$ cat src/rtl/core_bus_master.sv
// core_bus_master: CPU-side master for a 4-phase req/ack bus (IDLE -> REQ -> RELEASE).
// A CPU request is latched onto registered bus outputs. The bus is held until the
// responder acks, and read data is returned to the register file with a one-cycle
// valid pulse.
// Optional feature: define CORE_BUS_TIMEOUT_EN to abort a REQ phase that has been
// waiting for TIMEOUT_CYCLES cycles. An aborted read returns 16'hFFFF and pulses err.
module core_bus_master #(
   parameter int unsigned TIMEOUT_CYCLES = 255
) (
   input  logic        clk,
   input  logic        rst,
   input  logic        cpu_start,
   input  logic        cpu_write,
   input  logic [15:0] cpu_addr,
   input  logic [15:0] cpu_wdata,
   output logic        busy,
   output logic [15:0] rdata,
   output logic        rdata_valid,
   output logic        done,
   output logic        err,
   output logic        bus_req,
   output logic        bus_we,
   output logic [15:0] bus_addr,
   output logic [15:0] bus_wdata,
   input  logic        bus_ack,
   input  logic [15:0] bus_rdata
);

   localparam logic [1:0] StIdle    = 2'd0;
   localparam logic [1:0] StReq     = 2'd1;
   localparam logic [1:0] StRelease = 2'd2;

   // A zero timeout would abort before the request is ever visible on the bus.
   if (TIMEOUT_CYCLES == 0) begin : g_bad_timeout
      $error("core_bus_master: TIMEOUT_CYCLES must be at least 1");
   end

   logic [1:0]  state_q, state_d;
   logic        req_q, req_d;
   logic        we_q, we_d;
   logic [15:0] addr_q, addr_d;
   logic [15:0] wdata_q, wdata_d;
   logic [15:0] rdata_q, rdata_d;
   logic        rdata_valid_q, rdata_valid_d;
   logic        done_q, done_d;

`ifdef CORE_BUS_TIMEOUT_EN
   localparam int unsigned     CntW    = $clog2(TIMEOUT_CYCLES + 1);
   // The counter holds the number of REQ cycles already spent, so the abort
   // happens on the edge that ends the TIMEOUT_CYCLES-th REQ cycle.
   localparam logic [CntW-1:0] CntLast = CntW'(TIMEOUT_CYCLES - 1);

   logic            err_q, err_d;
   logic [CntW-1:0] cnt_q, cnt_d;
`endif

   // Next-state logic for the handshake FSM and all registered outputs.
   always_comb begin
      state_d       = state_q;
      req_d         = req_q;
      we_d          = we_q;
      addr_d        = addr_q;
      wdata_d       = wdata_q;
      rdata_d       = rdata_q;
      rdata_valid_d = 1'b0;
      done_d        = 1'b0;
`ifdef CORE_BUS_TIMEOUT_EN
      err_d         = 1'b0;
      cnt_d         = cnt_q;
`endif

      unique case (state_q)
         StIdle: begin
            // bus_ack is deliberately ignored here.
            if (cpu_start) begin
               we_d    = cpu_write;
               addr_d  = cpu_addr;
               wdata_d = cpu_wdata;
               req_d   = 1'b1;
               state_d = StReq;
`ifdef CORE_BUS_TIMEOUT_EN
               cnt_d   = '0;
`endif
            end
         end
         StReq: begin
            // An ack takes precedence over a timeout that expires on the same edge.
            if (bus_ack) begin
               req_d   = 1'b0;
               done_d  = 1'b1;
               state_d = StRelease;
               if (!we_q) begin
                  rdata_d       = bus_rdata;
                  rdata_valid_d = 1'b1;
               end
            end
`ifdef CORE_BUS_TIMEOUT_EN
            else if (cnt_q == CntLast) begin
               req_d   = 1'b0;
               done_d  = 1'b1;
               err_d   = 1'b1;
               state_d = StIdle;
               if (!we_q) begin
                  rdata_d       = 16'hFFFF;
                  rdata_valid_d = 1'b1;
               end
            end else begin
               cnt_d = cnt_q + CntW'(1);
            end
`endif
         end
         StRelease: begin
            if (!bus_ack) begin
               state_d = StIdle;
            end
         end
         default: begin
            state_d = StIdle;
            req_d   = 1'b0;
         end
      endcase
   end

   // State registers with synchronous active-high reset.
   always_ff @(posedge clk) begin
      if (rst) begin
         state_q       <= StIdle;
         req_q         <= 1'b0;
         we_q          <= 1'b0;
         addr_q        <= '0;
         wdata_q       <= '0;
         rdata_q       <= '0;
         rdata_valid_q <= 1'b0;
         done_q        <= 1'b0;
`ifdef CORE_BUS_TIMEOUT_EN
         err_q         <= 1'b0;
         cnt_q         <= '0;
`endif
      end else begin
         state_q       <= state_d;
         req_q         <= req_d;
         we_q          <= we_d;
         addr_q        <= addr_d;
         wdata_q       <= wdata_d;
         rdata_q       <= rdata_d;
         rdata_valid_q <= rdata_valid_d;
         done_q        <= done_d;
`ifdef CORE_BUS_TIMEOUT_EN
         err_q         <= err_d;
         cnt_q         <= cnt_d;
`endif
      end
   end

   // Output drive: everything comes straight from registers.
   always_comb begin
      busy        = (state_q != StIdle);
      rdata       = rdata_q;
      rdata_valid = rdata_valid_q;
      done        = done_q;
      bus_req     = req_q;
      bus_we      = we_q;
      bus_addr    = addr_q;
      bus_wdata   = wdata_q;
`ifdef CORE_BUS_TIMEOUT_EN
      err         = err_q;
`else
      err         = 1'b0;
`endif
   end

endmodule

$ cat config.mk
export PLATFORM = ihp-sg13g2
export DESIGN_NAME = core_bus_master
export DESIGN_NICKNAME = d
export VERILOG_FILES = /design/src/rtl/core_bus_master.sv
export SDC_FILE = /design/constraint.sdc
export NUM_CORES = 1
export LEC_CHECK = 0
export BUFFER_PORTS_ARGS = -buffer_cell sg13g2_buf_2
export CORE_UTILIZATION = 50
export DETAILED_ROUTE_END_ITERATION = 8
export PLACE_DENSITY = 0.81
export SYNTH_ARGS = -nofsm -noshare
export SYNTH_HDL_FRONTEND = slang
export SYNTH_SLANG_ARGS = --single-unit
export TNS_END_PERCENT = 20
$ cat constraint.sdc
create_clock -name clk -period 2.5 [get_ports clk]
set_clock_uncertainty 0.15 [all_clocks]
set_input_delay 0.25 -clock clk [delete_from_list [all_inputs] [get_ports clk]]
set_output_delay 0.25 -clock clk [all_outputs]
set_load 0.05 [all_outputs]
==> results of run 1 <==
## area by class of cell
cell class | instances | area, µm²
tie | 55 | 399.2
sequential | 54 | 2645
clock buffer | 9 | 130.6
inverter | 1 | 5.443
clock inverter | 2 | 10.89
timing repair buffer | 128 | 1119
multi-input combinational | 163 | 1954
fill | 462 | 2943
## power breakdown
| group | switching [mW] | internal [mW] | total (mW) |
|---|---|---|---|
| Combinational | 0.160 | 0.133 | 0.293 |
| Clock | 0.173 | 0.135 | 0.308 |
| Sequential | 0.0171 | 1.23 | 1.25 |
| Total | 0.350 | 1.50 | 1.85 |
## worst reg2reg max path, delay by kind of cell (launching register included)
kind | cells | stage delay, ns
buffers and inverters | 2 | 0.46
AND/OR/NAND/NOR | 2 | 0.26
flip-flops | 1 | 0.23
multiplexers | 1 | 0.21
## logic make-up after synthesis
group / count (synthesis) / share of synthesized area, %
simple gates: 110 / 20.94
compound gates: 3 / 0.6413
other cells: 2 / 0.3018
mux: 49 / 18.75
buf+inv: 18 / 4.074
xor+xnor: 1 / 0.3018
flops: 54 / 55.00
## final timing paths
path              depth (start not counted)     endpoint  slack (ns)
hold / removal                            3   state_q[1]        0.07
hold reg to reg                           2      bus_req        0.19
setup reg to reg                          5  bus_addr[9]        1.08
setup / recovery                          5  bus_addr[9]        1.08
## layer usage
layer | up-vias | routed length (µm) | GRT usage [%]
Metal4 | 0 | 15 | 0
Metal3 | 7 | 3784 | 10.58
Metal1 | 1099 | - | -
Metal5 | - | 0 | 0
Metal2 | 796 | 4968 | 17.73
## per-stage QoR
step           worst slack [ns]  hold slack, ns  utilization [%]  cell area [µm²]
5_1_grt                  0.9871         0.04825            68.04             6265
3_5_place_dp              1.020          0.1839            66.50             6124
4_1_cts                   1.059         0.04959            68.04             6265
6_report                  1.075         0.06522            68.04             6265
2_1_floorplan             1.313          0.1547                -             5195
3_3_place_gp              1.063          0.1762            66.50             6124
## registers in the layout, summed over array words and instances (netlist names)
register	cells
state_q	2
done	1
bus_addr	16
rdata	16
bus_req	1
rdata_valid	1
bus_wdata	16
bus_we	1
## cell usage after synthesis
master / n / area share (%)
a21o_1: 1 / 0.26
a21oi_1: 2 / 0.38
buf_1: 12 / 1.8
buf_2: 1 / 0.19
buf_8: 4 / 2.0
dfrbpq_1: 54 / 55
inv_1: 1 / 0.11
mux2_1: 42 / 16
mux2_2: 7 / 2.9
nand2_1: 1 / 0.15
nand2_2: 1 / 0.23
nand2b_1: 3 / 0.57
nor2_1: 1 / 0.15
nor2_2: 1 / 0.23
nor2b_1: 99 / 19
nor3_1: 1 / 0.19
nor3_2: 1 / 0.34
or2_1: 1 / 0.19
or2_2: 1 / 0.23
tiehi: 1 / 0.15
tielo: 1 / 0.15
xnor2_1: 1 / 0.30
==> impl_metrics.env, run 1 <==
export IMPL_r2r_start="state_q[0]"
export IMPL_syn_avg_cell_area_um2=20.30
export IMPL_cts_hold_buf=0
export IMPL_routedWlPerCell_um=21.28
export IMPL_maxSlewViolCount=0
export IMPL_overflow=0
export IMPL_fp_row_count=25
export IMPL_max_cap_violations=0
export IMPL_cts_root_buf="buf_4"
export IMPL_grt_pass1_vias=2153
export IMPL_critPathKind="register to register"
export IMPL_worst_path_buf_inv=2
export IMPL_start_util_pct=52.24
export IMPL_worstMarginPinSlew_ns=0.3207
export IMPL_finalPower_mw=1.847
export IMPL_boundaryPins=107
export IMPL_cts_resized=0
export IMPL_cts_buffers=9
export IMPL_slowest_delay_ns=0.25
export IMPL_nNetsFinal=465
export IMPL_crit_family="buffers and inverters"
export IMPL_drive_above_1_share_pct=30.34
export IMPL_n_tap_cell=0
export IMPL_hp_start="bus_ack"
export IMPL_min_period_over_period_pct=56.99
export IMPL_first_iter_violations=63
export IMPL_track_usage_pct=6.862
export IMPL_crit_fanout=8
export IMPL_die_w_um=133.1
export IMPL_ys_types=22
export IMPL_outcome="completed"
export IMPL_powerDensity_mw_per_mm2=294.8
export IMPL_netlist_instances=237
export IMPL_dieArea_mm2=0.01771
export IMPL_ys_seq_elements=54
export IMPL_crit_slowest_cell="buf_1"
export IMPL_final_cell_count_no_fill=412
export IMPL_dp_cells=401
export IMPL_required_ns=2.46
export IMPL_max_clock_freq_mhz=701.9
export IMPL_hold_path_class="primary input to register"
export IMPL_fanout_violations=0
export IMPL_crit_arrival_ns=1.38
export IMPL_ir_drop_uv=2583
export IMPL_antennaDiodeCount=0
export IMPL_cts_htree_levels=3
export IMPL_clock_sinks=54
export IMPL_tns_ns=0
export IMPL_io_buffers=105
export IMPL_power_leakage_nw=217.2
export IMPL_core_area_mm2=0.009208
export IMPL_worstSkewPairLatency_ns=0.22
export IMPL_cts_tree="built"
export IMPL_clk_pin_slew_ns=0.05
export IMPL_die_h_um=133.1
export IMPL_drt_total_wl_um=8769
export IMPL_yosysWarnings=1
export IMPL_syn_area_mm2=0.004810
export IMPL_viasPerCell=4.617
export IMPL_routabilityCongestion=0.5280
export IMPL_cts_setup_buffers=0
export IMPL_first_pass_iters=4
export IMPL_fin_crit_ns=1.425
export IMPL_cp_start_kind="register"
export IMPL_rsz0062_at_grt="no"
export IMPL_crit_path_end_kind="register"
export IMPL_crit_path_frequent_cell="buf_1"
export IMPL_cts_buffer_depth=2
export IMPL_setup_viol=0
export IMPL_vias=1902
export IMPL_hold_violations=0
export IMPL_final_common_cell="buf_2"
export IMPL_worstPathCellList="nand2b_1 -> nor2_2 -> buf_1 -> buf_1 -> mux2_1"
export IMPL_syn_to_final_growth_pct=30.25
export IMPL_seq_area_frac_synth_pct=55.00
export IMPL_crit_start="state_q[0]"
export IMPL_grt_pass1_wl_um=13530
export IMPL_antenna_found_initial=0
export IMPL_dpl_hpwl_um=7363
export IMPL_grt_max_degree=9
export IMPL_layout_common_cells="buf_2 (105), nor2b_1 (99), dfrbpq_1 (54), tiehi (54), mux2_1 (42)"
export IMPL_drc_errors=0
export IMPL_slew_headroom_pct=87.21
export IMPL_ant_nets=0
Note: power is estimated with default switching activity, not from simulation.
==> run 2, diff against run 1 <==
--- a/config.mk
+++ b/config.mk
@@ -5,10 +5,11 @@
 export SDC_FILE = /design/constraint.sdc
 export NUM_CORES = 1
 export LEC_CHECK = 0
+export ABC_AREA = 1
 export BUFFER_PORTS_ARGS = -buffer_cell sg13g2_buf_2
-export CORE_UTILIZATION = 50
+export CORE_UTILIZATION = 45
 export DETAILED_ROUTE_END_ITERATION = 8
-export PLACE_DENSITY = 0.81
+export PLACE_DENSITY = 0.78
 export SYNTH_ARGS = -nofsm -noshare
 export SYNTH_HDL_FRONTEND = slang
 export SYNTH_SLANG_ARGS = --single-unit
==> constraint.sdc (replaced) <==
create_clock -name clk -period 1.3 [get_ports clk]
set_clock_uncertainty 0.15 [all_clocks]
set_input_delay 0.13 -clock clk [delete_from_list [all_inputs] [get_ports clk]]
set_output_delay 0.13 -clock clk [all_outputs]
set_load 0.05 [all_outputs]
==> impl_metrics.env, run 2 <==
export IMPL_grt_pass1_vias=2462
export IMPL_wl_metal4_um=251
export IMPL_finalPower_mw=3.728
export IMPL_boundaryPins=107
export IMPL_worstMarginPinSlew_ns=0.1849
export IMPL_cts_tree="built"
export IMPL_dp_worst_setup_slack_ns=0.06938
export IMPL_fp_row_count=26
export IMPL_ys_types=19
export IMPL_first_pass_iters=4
export IMPL_yosysWarnings=1
export IMPL_first_iter_violations=142
export IMPL_max_cap_violations=0
export IMPL_dieArea_mm2=0.01837
export IMPL_netlist_top_cells_area="dfrbpq_1 (58%), nor2_1 (11%), nor3_1 (7.0%)"
export IMPL_grt_pass1_wl_um=15980
export IMPL_crit_path_frequent_cell="nor2_1"
export IMPL_final_cell_count_no_fill=497
export IMPL_netlist_instances=272
export IMPL_route_metal3_wl_um=4249
export IMPL_nNetsFinal=550
export IMPL_overflow=0
export IMPL_cts_root_buf="buf_4"
export IMPL_crit_arrival_ns=1.11
export IMPL_dp_cells=442
export IMPL_rsz0062_at_grt="no"
export IMPL_outcome="completed"
export IMPL_final_common_cell="buf_2"
export IMPL_setup_ws_ns=0.1192
export IMPL_synth_most_common_cell="nor2_1"
export IMPL_vias=2305
export IMPL_drt_total_wl_um=10370
export IMPL_clk_pin_slew_ns=0.05
export IMPL_routed_top_layer="Metal5"
export IMPL_worstPathCellList="nor2_1 -> nand2_2 -> inv_4 -> buf_1 -> nor2_1 -> nor3_1"
export IMPL_hold_violations=0
export IMPL_cts_buffer_depth=2
export IMPL_crit_path_end_kind="register"
export IMPL_ant_nets=0
export IMPL_seq_area_frac_synth_pct=58.18
export IMPL_drc_errors=0
export IMPL_start_util_pct=46.34
export IMPL_powerDensity_mw_per_mm2=554.4
export IMPL_die_h_um=135.5
export IMPL_postLayoutCoreUtil_pct=68.53
export IMPL_maxSlewViolCount=0
export IMPL_dpl_hpwl_um=7767
export IMPL_antennaDiodeCount=0
export IMPL_n_tap_cell=0
export IMPL_viasPerCell=4.638
export IMPL_antenna_found_initial=0
export IMPL_max_clock_freq_mhz=846.9
export IMPL_tns_ns=0
export IMPL_ys_top_cells_by_count="nor2_1 (68), dfrbpq_1 (54), nor3_1 (35)"
export IMPL_power_leakage_nw=236.2
export IMPL_ff2ff_setup_slack_ns=0.12
export IMPL_layout_common_cells="buf_2 (108), nor2_1 (68), dfrbpq_1 (54), tiehi (54), dlygate4sd3_1 (41)"
export IMPL_worstSkewPairLatency_ns=0.23
export IMPL_crit_family="simple AND/OR/NAND/NOR gates"
export IMPL_hold_path_class="primary input to register"
export IMPL_synthFlopType="dfrbpq_1"
export IMPL_clock_sinks=54
export IMPL_fin_crit_ns=1.181
export IMPL_track_usage_pct=7.896
export IMPL_core_area_mm2=0.009812
export IMPL_routedWlPerCell_um=20.87
export IMPL_die_w_um=135.5
export IMPL_syn_to_final_growth_pct=47.89
export IMPL_yosysTopAreaCellShare_pct=58.18
export IMPL_routabilityCongestion=0.5607
export IMPL_wl_metal2_um=5851
export IMPL_worst_path_buf_inv=2
export IMPL_crit_fanout=8
export IMPL_drive_above_1_share_pct=28.57
export IMPL_io_buffers=105
export IMPL_syn_area_mm2=0.004547
export IMPL_critPathKind="register to register"
export IMPL_min_period_over_period_pct=90.83
export IMPL_ys_seq_elements=54
export IMPL_crit_slowest_cell="dfrbpq_1"
export IMPL_ir_drop_uv=9563
export IMPL_synth_area_leader_cell="dfrbpq_1"
export IMPL_slowest_delay_ns=0.22
export IMPL_fanout_violations=0
export IMPL_cp_start_kind="register"
export IMPL_cts_htree_levels=3
export IMPL_setup_viol=0
export IMPL_slew_headroom_pct=92.62
export IMPL_syn_avg_cell_area_um2=16.72
export IMPL_grt_max_degree=9
export IMPL_required_ns=1.23
export IMPL_cts_buffers=9
## run 2: final timing paths
kind / from / endpoint / cells after the start
worst min register to register: bus_wdata[13] / bus_wdata[13] / 2
worst max register to register: state_q[1] / bus_wdata[4] / 6
worst min-delay path: bus_rdata[5] / rdata[5] / 5
worst max-delay path: state_q[1] / bus_wdata[4] / 6
## run 2: cell families after synthesis
kind of cell / after synthesis / share of synthesized area [%]
AND/OR/NAND/NOR: 175 / 33.40
flip-flops: 54 / 58.18
buffers and inverters: 39 / 7.702
AO/OA/AOI/OAI: 2 / 0.3990
other: 2 / 0.3192
## run 2: per-layer routing
| layer | vias to the layer above | global-route usage, % |
|---|---|---|
| Metal5 | - | 0 |
| Metal4 | 2 | 0.4119 |
| Metal3 | 44 | 11.70 |
| Metal2 | 979 | 20.55 |
| Metal1 | 1280 | - |
## run 2: layout make-up
| cell class | instances | area (µm²) |
|---|---|---|
| clock buffers | 9 | 130.6 |
| repair buffers | 178 | 1867 |
| fillers | 492 | 3088 |
| inverters | 22 | 130.6 |
| multi-input cells | 177 | 1540 |
| tie cells | 55 | 399.2 |
| clock inverters | 2 | 10.89 |
| flip-flops and latches | 54 | 2645 |
## run 2: report_power, final
group | internal, mW | switching [mW]
sequential | 2.39 | 0.0427
combinational | 0.284 | 0.420
clock | 0.260 | 0.330
## run 2: tightest hold or removal path, stage by stage
cell and delay (ns):
buf_2 0.06, inv_1 0.03, nand3_1 0.08, nand2_1 0.04, nor2b_1 0.03
## run 2: stage by stage
| step | instance area, µm² | hold slack (ns) |
|---|---|---|
| 2_1_floorplan | 4932 | 0.07993 |
| 3_3_place_gp | 5888 | 0.1444 |
| 3_5_place_dp | 5888 | 0.1465 |
| 4_1_cts | 6666 | 0.0002167 |
| 5_1_grt | 6724 | 0.001450 |
| 6_report | 6724 | 0.01385 |
## run 2: timing repair
action / in CTS / in global routing
hold buffers: 39 / 2
hold endpoints to repair: 41 / 2
gates resized for setup: 0 / 1
setup buffers: 0 / 3
endpoints found under the setup margin: 0 / 11
